## config.mk

```make
export PLATFORM = asap7
export DESIGN_NAME = const_div_seq_flat
export DESIGN_NICKNAME = d
export VERILOG_FILES = /design/src/rtl/const_div_seq_if.sv /design/src/rtl/const_div_seq.sv /design/src/flat_wrapper.sv
export SDC_FILE = /design/constraint.sdc
export NUM_CORES = 1
export LEC_CHECK = 0
export ABC_AREA = 1
export BUFFER_PORTS_ARGS = -buffer_cell BUFx2_ASAP7_75t_R
export CORE_MARGIN = 1
export CORE_UTILIZATION = 33
export CORNER = TC
export CTS_CLUSTER_DIAMETER = 8
export DETAILED_ROUTE_END_ITERATION = 8
export SYNTH_ARGS = -nofsm -noshare
export SYNTH_HDL_FRONTEND = slang
export SYNTH_SLANG_ARGS = --single-unit
```

## constraint.sdc

```tcl
# times in ps, capacitances in fF
create_clock -name clk -period 240 [get_ports clk]
set_input_delay 24 -clock clk [delete_from_list [all_inputs] [get_ports clk]]
set_output_delay 24 -clock clk [all_outputs]
set_load 0.5 [all_outputs]
```

## src/rtl/const_div_seq_if.sv

```systemverilog
// const_div_seq_if: dividend request and quotient/remainder response channels.
// master drives in_valid/in_dividend/out_ready; slave drives in_ready/out_*.
`timescale 1ns/1ps
interface const_div_seq_if #(
  parameter int WIDTH = 16,
  parameter int RW    = 4
);
  logic             in_valid;
  logic             in_ready;
  logic [WIDTH-1:0] in_dividend;
  logic             out_valid;
  logic             out_ready;
  logic [WIDTH-1:0] out_quot;
  logic [RW-1:0]    out_rem;

  modport master (
    output in_valid,
    output in_dividend,
    output out_ready,
    input  in_ready,
    input  out_valid,
    input  out_quot,
    input  out_rem
  );

  modport slave (
    input  in_valid,
    input  in_dividend,
    input  out_ready,
    output in_ready,
    output out_valid,
    output out_quot,
    output out_rem
  );
endinterface

```

## src/rtl/const_div_seq.sv

```systemverilog
// const_div_seq: sequential divide by constant DIVISOR, CHUNK bits per cycle.
// Ports: clk, rst (sync, active-high), bus (slave handshake), busy.
`timescale 1ns/1ps
module const_div_seq #(
  parameter int WIDTH   = 16,
  parameter int DIVISOR = 11,
  parameter int CHUNK   = 2
) (
  input  logic            clk,
  input  logic            rst,
  const_div_seq_if.slave  bus,
  output logic            busy
);

  localparam int RW    = $clog2(DIVISOR);
  localparam int STEPS = WIDTH / CHUNK;
  localparam int CW    = (STEPS > 1) ? $clog2(STEPS) : 1;
  localparam int TW    = RW + CHUNK;
  localparam int ND    = 2 ** CHUNK;

  typedef enum logic [1:0] {
    S_IDLE,
    S_RUN,
    S_DONE
  } state_t;

  state_t           r_state;
  state_t           w_state_nxt;
  logic [WIDTH-1:0] r_opd;
  logic [WIDTH-1:0] r_quot;
  logic [RW-1:0]    r_rem;
  logic [CW-1:0]    r_cnt;

  logic [TW-1:0]    w_t;
  logic [CHUNK-1:0] w_q;
  logic [RW-1:0]    w_rem;
  logic             w_acc;
  logic             w_step;
  logic             w_in_ready;
  logic             w_out_valid;
  logic             w_busy;

  // k*DIVISOR folded at elaboration; always fits TW since
  // k*DIVISOR < ND*DIVISOR <= 2**TW.
  function automatic logic [TW-1:0] kmul(input int k);
    return TW'(k * DIVISOR);
  endfunction

  assign w_t = {r_rem, r_opd[WIDTH-1 -: CHUNK]};

  // Compare/subtract chain: the largest k with t >= k*DIVISOR
  // wins because later iterations override earlier ones.
  always_comb begin
    w_q   = '0;
    w_rem = w_t[RW-1:0];
    for (int k = 1; k < ND; k++) begin
      if (w_t >= kmul(k)) begin
        w_q   = CHUNK'(k);
        w_rem = RW'(w_t - kmul(k));
      end
    end
  end

  always_ff @(posedge clk) begin
    if (rst) begin
      r_state <= S_IDLE;
    end else begin
      r_state <= w_state_nxt;
    end
  end

  always_comb begin
    w_state_nxt = r_state;
    w_in_ready  = 1'b0;
    w_out_valid = 1'b0;
    w_busy      = 1'b1;
    w_acc       = 1'b0;
    w_step      = 1'b0;
    unique case (r_state)
      S_IDLE: begin
        w_in_ready = 1'b1;
        w_busy     = 1'b0;
        if (bus.in_valid) begin
          w_acc       = 1'b1;
          w_state_nxt = S_RUN;
        end
      end
      S_RUN: begin
        w_step = 1'b1;
        if (r_cnt == '0) begin
          w_state_nxt = S_DONE;
        end
      end
      S_DONE: begin
        w_out_valid = 1'b1;
        if (bus.out_ready) begin
          w_state_nxt = S_IDLE;
        end
      end
      default: begin
        w_state_nxt = S_IDLE;
      end
    endcase
  end

  always_ff @(posedge clk) begin
    if (rst) begin
      r_opd  <= '0;
      r_quot <= '0;
      r_rem  <= '0;
      r_cnt  <= '0;
    end else if (w_acc) begin
      r_opd  <= bus.in_dividend;
      r_quot <= '0;
      r_rem  <= '0;
      r_cnt  <= CW'(STEPS - 1);
    end else if (w_step) begin
      r_opd  <= r_opd << CHUNK;
      r_quot <= (r_quot << CHUNK) | WIDTH'(w_q);
      r_rem  <= w_rem;
      if (r_cnt != '0) begin
        r_cnt <= r_cnt - CW'(1);
      end
    end
  end

  assign bus.in_ready  = w_in_ready;
  assign bus.out_valid = w_out_valid;
  assign bus.out_quot  = r_quot;
  assign bus.out_rem   = r_rem;
  assign busy          = w_busy;

endmodule

```

## src/flat_wrapper.sv

```systemverilog
// flat-port wrapper written by rule: the top's interface ports become plain ports
module const_div_seq_flat 
#(
  parameter int WIDTH   = 16,
  parameter int DIVISOR = 11,
  parameter int CHUNK   = 2
)
  (clk, rst, busy, bus_in_valid, bus_in_dividend, bus_out_ready, bus_in_ready, bus_out_valid, bus_out_quot, bus_out_rem);
  const_div_seq_if #(.WIDTH(WIDTH), .RW(4)) bus_i ();
  input  logic clk;
  input  logic rst;
  output logic busy;
  input wire logic [$bits(bus_i.in_valid)-1:0] bus_in_valid;
  input wire logic [$bits(bus_i.in_dividend)-1:0] bus_in_dividend;
  input wire logic [$bits(bus_i.out_ready)-1:0] bus_out_ready;
  output wire logic [$bits(bus_i.in_ready)-1:0] bus_in_ready;
  output wire logic [$bits(bus_i.out_valid)-1:0] bus_out_valid;
  output wire logic [$bits(bus_i.out_quot)-1:0] bus_out_quot;
  output wire logic [$bits(bus_i.out_rem)-1:0] bus_out_rem;
  assign bus_i.in_valid = bus_in_valid;
  assign bus_i.in_dividend = bus_in_dividend;
  assign bus_i.out_ready = bus_out_ready;
  assign bus_in_ready = bus_i.in_ready;
  assign bus_out_valid = bus_i.out_valid;
  assign bus_out_quot = bus_i.out_quot;
  assign bus_out_rem = bus_i.out_rem;
  const_div_seq #(.WIDTH(WIDTH), .DIVISOR(DIVISOR), .CHUNK(CHUNK)) u_core (.clk(clk), .rst(rst), .bus(bus_i), .busy(busy));
endmodule
```

==> results.py, run 1 <==
metrics = {
    "sta": {
        "finClkSkew_ps": 5.97,
        "slew_violations": 0,
        "worst_slew_pin_slew_ps": 74.7,
        "clock.fmax_mhz": 4310,
        "tns_ps": 0,
        "final-hold-violation-count": 0,
        "slew_headroom_pct": 76.6,
        "period_share_pct": 96.7,
        "report.final.setup_viol": 0,
        "period_minus_slack_ps": 232,
        "rsz0062_at_grt": "no",
    },
    "clocking": {
        "h-tree-depth": 2,
        "insertion_delay_ps": 54,
        "cts_buffers": 5,
        "cts.path.max_buffers": 2,
        "cts_sinks": 41,
        "root_buffer": "BUFx2",
        "cts_tree": "built",
        "cts.clk_slew.worst_paths_ps": 37,
    },
    "setup_path": {
        "slowest_stage": "DFFHQNx1",
        "path_class": "reg2out",
        "cp_slowest_stage_delay_ps": 80,
        "reg2regPathDepth": 5,
        "rr_endpoint": "u_core.r_opd[13]",
        "critical_path_arrival_ps": 208,
        "path_buf_inv": 2,
        "cp_cell_sequence": "AND2x4 > INVx1 > BUFx2",
        "critPathRequiredTime_ps": 216,
        "rr_startpoint": "u_core.r_state[0]",
        "reg2reg_slack_ps": 8,
        "crit_family": "flip-flops",
        "worstSetupEndpointType": "primary output",
        "cp.depth": 3,
        "cp_max_fo": 18,
        "cp-start-kind": "flip-flop",
    },
    "hold_path": {
        "hold_depth": 4,
        "hold_path_class": "in2reg",
        "hold-path-endpoint": "u_core.r_state[1]",
        "holdCritStartpoint": "bus_out_ready",
    },
    "global_routing": {
        "track_usage_pct": 5.02,
        "gr-total-overflow": 0,
        "grt_max_degree": 29,
        "grt_pass1_vias": 2139,
        "use_m2_pct": 11.3,
        "grt_pass1_wl_microns": 909,
        "grt_use_m3_pct": 9.54,
        "gr-usage-m4_pct": 2.35,
        "grt.busiest_layer": "M2",
    },
    "floorplan": {
        "ioPinCount": 43,
        "die_w_microns": 11.7,
        "die_h_microns": 11.7,
        "die_area_sq_um": 137,
        "core_area_sq_um": 91.3,
        "initial_core_util_pct": 34.1,
        "row_count": 35,
    },
    "drt": {
        "avgViaCountPerCell": 5.69,
        "firstDrtPassIters": 3,
        "wl_per_cell_microns": 1.41,
        "wl_m4_microns": 49,
        "antenna_left": 0,
        "wl_m3_microns": 242,
        "post-route-drc-count": 0,
        "drt_iter0_drc": 46,
        "wl_m2_microns": 232,
        "wl_microns": 535,
        "vias": 2161,
    },
    "layout": {
        "antenna_cells": 0,
        "regArea_sq_um": 12.0,
        "drive_gt1_share_pct": 38.7,
        "fill_cells": 484,
        "area_growth_pct": 18.3,
        "stdcell_count": 380,
        "multiInputGateArea_sq_um": 15.5,
        "final_cell_area_sq_um": 36.9,
        "nNetsFinal": 330,
    },
    "logic_synthesis": {
        "synth_area_sq_um": 31.2,
        "synth.area.top_cells": "DFFHQNx1 (38%), AO21x1 (11%), AND2x2 (8.7%), AO32x1 (6.0%), AOI21x1 (6.0%)",
        "yosysWarnings": 1,
        "synth_cell_types": 26,
        "syn_avg_cell_area_sq_um": 0.120,
        "synth_top_area_share_pct": 38.4,
        "synthArstFlopShare_pct": 0,
        "syn_nets": 280,
        "synth_top_cells_by_count": "DFFHQNx1 (41), INVx1 (41), AO21x1 (38)",
        "ys_seq_area_share_pct": 38.4,
        "synth-seq-cells": 41,
        "syn_inst": 260,
        "yosysTopAreaCell": "DFFHQNx1",
        "ys.flop_type": "DFFHQNx1",
    },
    "power_and_ir_drop": {
        "p_clk_share_pct": 21.9,
        "swShare_pct": 30.6,
        "p_switching_mw": 0.132,
        "seq_power_share_pct": 52.5,
        "ir_worst_vdd_mv": 3.28,
        "intPower_mw": 0.298,
        "comb_power_share_pct": 25.6,
        "p_per_area_nw_per_um2": 11700,
        "p_leak_nw": 34.6,
    },
    "place": {
        "gp_congestion": 0.499,
        "dp.cells": 368,
        "place_area_sq_um": 35.9,
        "hpwlAfterDp_microns": 406,
        "port_buffers": 42,
    },
    "outcome": {
        "status": "finished, final reports clean",
    },
    "flow_run": {
        "maxCapViolations": 0,
    },
}
[cell usage in the layout, fill, tap and decap left out, types with 8 or more instances in the layout]
cell type and instances:
BUFx2 53, DFFHQNx1 41, INVx1 40, AO21x1 38, AND2x2 30, NOR2x1 19, AO32x1 16, AOI21x1 16
BUFx3 9, OAI21x1 8
[how the worst max path moves through the flow]
stage	slack (ps)	endpoint	start
global route	0.2	busy	u_core.r_state[0]
finish	8	busy	u_core.r_state[0]
CTS	8	u_core.r_opd[2]	u_core.r_state[1]
floorplan	21	u_core.r_cnt[1]	u_core.r_state[1]
global placement	18	u_core.r_opd[4]	u_core.r_state[1]
detailed placement	17	u_core.bus.out_rem[2]	u_core.bus.out_rem[1]
[worst reg2reg max path, stage by stage (launching register included)]
cell,delay (ps)
DFFHQNx1,81
NOR2x2,37
BUFx4f,35
AO32x1,35
AO21x1,22
AND2x2,19
[metrics by stage]
stage	power [mW]	hold WS [ps]	utilization, %	setup slack (ps)
2_1_floorplan	0.328	18.7	-	21.0
3_3_place_gp	0.343	41.7	39.3	18.3
3_5_place_dp	0.343	41.5	39.3	16.6
4_1_cts	0.432	0.641	40.2	7.53
5_1_grt	0.443	4.23	40.4	0.163
6_report	0.430	7.20	40.4	7.81
[routing by layer]
layer,share of wire [%],vias to the layer above
M1,-,941
M2,43,1123
M3,45,80
M4,9.2,17
M5,2.2,0
M6,0,0
M7,0,-
[layout make-up]
class | instances | area share (%)
Inverter | 47 | 5.93
Multi-Input combinational cell | 156 | 42.1
Timing Repair Buffer | 59 | 12.5
Sequential cell | 41 | 32.4
Tap cell | 70 | 5.54
Clock inverter | 1 | 0.277
Clock buffer | 6 | 1.19
[power groups by stage]
stage	clock, mW	sequential, mW	combinational [mW]
after floorplan	0	0.231	0.0966
after CTS	0.0963	0.225	0.110
after global routing	0.101	0.226	0.117
final	0.0943	0.226	0.110
after detailed placement	0	0.234	0.108
after global placement	0	0.234	0.108
[cells by family after synthesis]
| kind of cell | synth area share, % |
|---|---|
| xor gates and xnor gates | 1.54 |
| and+or+nand+nor | 19.8 |
| AOI/OAI and AO/OA | 28.3 |
| DFF | 38.4 |
| buffers and inverters | 12.0 |
[state kept, by name (all words and copies together) (netlist names)]
| register | count |
|---|---|
| u_core.r_opd | 16 |
| u_core.r_cnt | 3 |
| u_core.bus.out_rem | 4 |
| u_core.r_state | 2 |
| u_core.bus.out_quot | 16 |
[timing repair]
action / 4_1_cts / 5_1_grt
resized for setup: 1 / 2
endpoints found under the hold margin: 1 / 2
setup endpoints to repair: 1 / 6
hold buffers: 3 / 2
setup buffers: 0 / 0
Note: power is estimated with default switching activity, not from simulation.
==> inputs of run 2 (changes only) <==
--- a/config.mk
+++ b/config.mk
@@ -12,6 +12,9 @@
 export CORNER = TC
 export CTS_CLUSTER_DIAMETER = 8
 export DETAILED_ROUTE_END_ITERATION = 8
+export GPL_ROUTABILITY_DRIVEN = 0
+export RECOVER_POWER = 100
+export SETUP_SLACK_MARGIN = 30.0
 export SYNTH_ARGS = -nofsm -noshare
 export SYNTH_HDL_FRONTEND = slang
 export SYNTH_SLANG_ARGS = --single-unit
==> run 2 against run 1 <==
  * Critical path depth is 4 higher
  * Sequential share of layout area is 1.7 points lower
  * Count of clock-buffer cells in the layout is 1 higher
  * Fmax is 2.2% higher
  * Critical endpoint is now u_core.r_opd[9]
  * Via count is 4.9% higher
  * Setup slack better by 5.0 ps
  * Highest routed layer unchanged
  * Critical path type is now reg2reg
  * Final area is 5.7% higher
  * Die area stayed put
==> results.py, run 2 (synthesized netlist as in run 1, its figures left out) <==
metrics = {
    "setup_path": {
        "crit_family": "buffers and inverters",
        "cp-start-kind": "flip-flop",
        "critical_path_arrival_ps": 283,
        "cp_max_fo": 7,
        "worstSetupEndpointType": "flip-flop",
        "slowest_stage": "DFFHQNx1",
        "cp_cell_sequence": "BUFx6f > INVx4 > NOR2x2 > BUFx2 > AO32x1 > AO21x1 > AND2x2",
        "cp_slowest_stage_delay_ps": 65,
        "path_class": "reg2reg",
        "path_buf_inv": 3,
        "critPathRequiredTime_ps": 296,
        "rr_startpoint": "u_core.r_state[1]",
        "startpoint": "u_core.r_state[1]",
    },
    "layout": {
        "regArea_sq_um": 12.0,
        "final_cell_area_sq_um": 39.0,
        "layout_commonest_cell": "BUFx2",
        "multiInputGateArea_sq_um": 15.6,
        "final_cell_mix": "BUFx2 (52), DFFHQNx1 (41), INVx1 (40)",
        "nNetsFinal": 345,
        "stdcell_count": 396,
        "antenna_cells": 0,
        "drive_gt1_share_pct": 42.3,
        "fill_cells": 471,
        "area_growth_pct": 25.0,
        "final_util_pct": 42.6,
    },
    "drt": {
        "wl_microns": 572,
        "drt_iter0_drc": 76,
        "antenna_left": 0,
        "avgViaCountPerCell": 5.72,
        "vias": 2267,
        "firstDrtPassIters": 3,
        "post-route-drc-count": 0,
        "wl_per_cell_microns": 1.44,
    },
    "sta": {
        "rsz0062_at_grt": "yes",
        "slew_headroom_pct": 80.1,
        "finClkSkew_ps": 5.32,
        "final-hold-violation-count": 0,
        "slew_violations": 0,
        "report.final.setup_viol": 0,
        "setup_ws_ps": 12.8,
        "period_minus_slack_ps": 227,
        "tns_ps": 0,
        "whs_ps": 4.31,
        "clock.fmax_mhz": 4400,
        "period_share_pct": 94.7,
        "worst_slew_pin_slew_ps": 63.6,
    },
    "clocking": {
        "insertion_delay_ps": 55,
        "root_buffer": "BUFx2",
        "cts_tree": "built",
        "cts.path.max_buffers": 2,
        "cts.clk_slew.worst_paths_ps": 38,
        "cts_sinks": 41,
        "cts_buffers": 5,
        "h-tree-depth": 2,
    },
    "outcome": {
        "status": "finished, final reports clean",
    },
    "power_and_ir_drop": {
        "power_mw": 0.454,
        "ir_worst_vdd_mv": 3.35,
        "p_per_area_nw_per_um2": 11700,
        "p_leak_nw": 38.5,
    },
    "floorplan": {
        "die_w_microns": 11.7,
        "row_count": 35,
        "core_area_sq_um": 91.3,
        "die_h_microns": 11.7,
        "ioPinCount": 43,
        "initial_core_util_pct": 34.1,
        "die_area_sq_um": 137,
    },
    "hold_path": {
        "holdCritStartpoint": "bus_out_ready",
        "hold_path_class": "in2reg",
    },
    "place": {
        "pre_cts_ws_ps": 16.6,
        "dp.cells": 369,
        "port_buffers": 42,
        "place_area_sq_um": 36.0,
        "hpwlAfterDp_microns": 402,
    },
    "flow_run": {
        "maxCapViolations": 0,
    },
    "global_routing": {
        "gr-total-overflow": 0,
        "grt_max_degree": 17,
        "grt_pass1_vias": 2123,
        "track_usage_pct": 5.26,
        "grt_pass1_wl_microns": 946,
    },
}
-- run 2: cell count changes in the layout (fill, tap and decap cells not counted), sizes merged --
cell	change
BUF	+16
-- run 2: worst reg2reg max path: stages (launching register included) --
cell and delay (ps):
DFFHQNx1 65, BUFx6f 26, INVx4 8, NOR2x2 19
BUFx2 37, AO32x1 33, AO21x1 22, AND2x2 19
-- run 2: final timing paths --
path / to / slack [ps] / cells after the start
max reg2reg: u_core.r_opd[9] / 13 / 7
min: u_core.r_state[1] / 4 / 4
min reg2reg: u_core.bus.out_quot[0] / 66 / 2
max: u_core.r_opd[9] / 13 / 7
-- run 2: where the power goes --
group	total [mW]	internal [mW]	switching (mW)
registers	0.225	0.217	0.00786
clock network	0.101	0.0346	0.0668
logic	0.128	0.0662	0.0620
-- run 2: per-layer routing --
metal  wire length, microns  part of all wire [%]  track usage [%]  vias up
M1                        -                     -                -      972
M2                      252                    44             12.4     1183
M3                      247                    43             9.52       92
M4                       56                   9.8             2.44       20
M5                       15                   2.6             1.40        0
M6                        0                     0                0        0
M7                        0                     0                0        -
-- run 2: what timing repair did --
item                                   4_1_cts  5_1_grt
endpoints found under the hold margin        1        2
setup buffers                                7        4
pin swaps                                    8        6
setup endpoints to repair                   40       44
gates cloned                                 3        0
gates resized for setup                     18        7
hold buffers                                 3        2
-- run 2: layout make-up --
class                           instances  area share [%]
Clock inverter                          1           0.187
Timing Repair Buffer                   74            16.8
Tap cell                               70            5.24
Sequential cell                        41            30.7
Inverter                               47            5.69
Multi-Input combinational cell        156            40.0
Clock buffer                            7            1.42
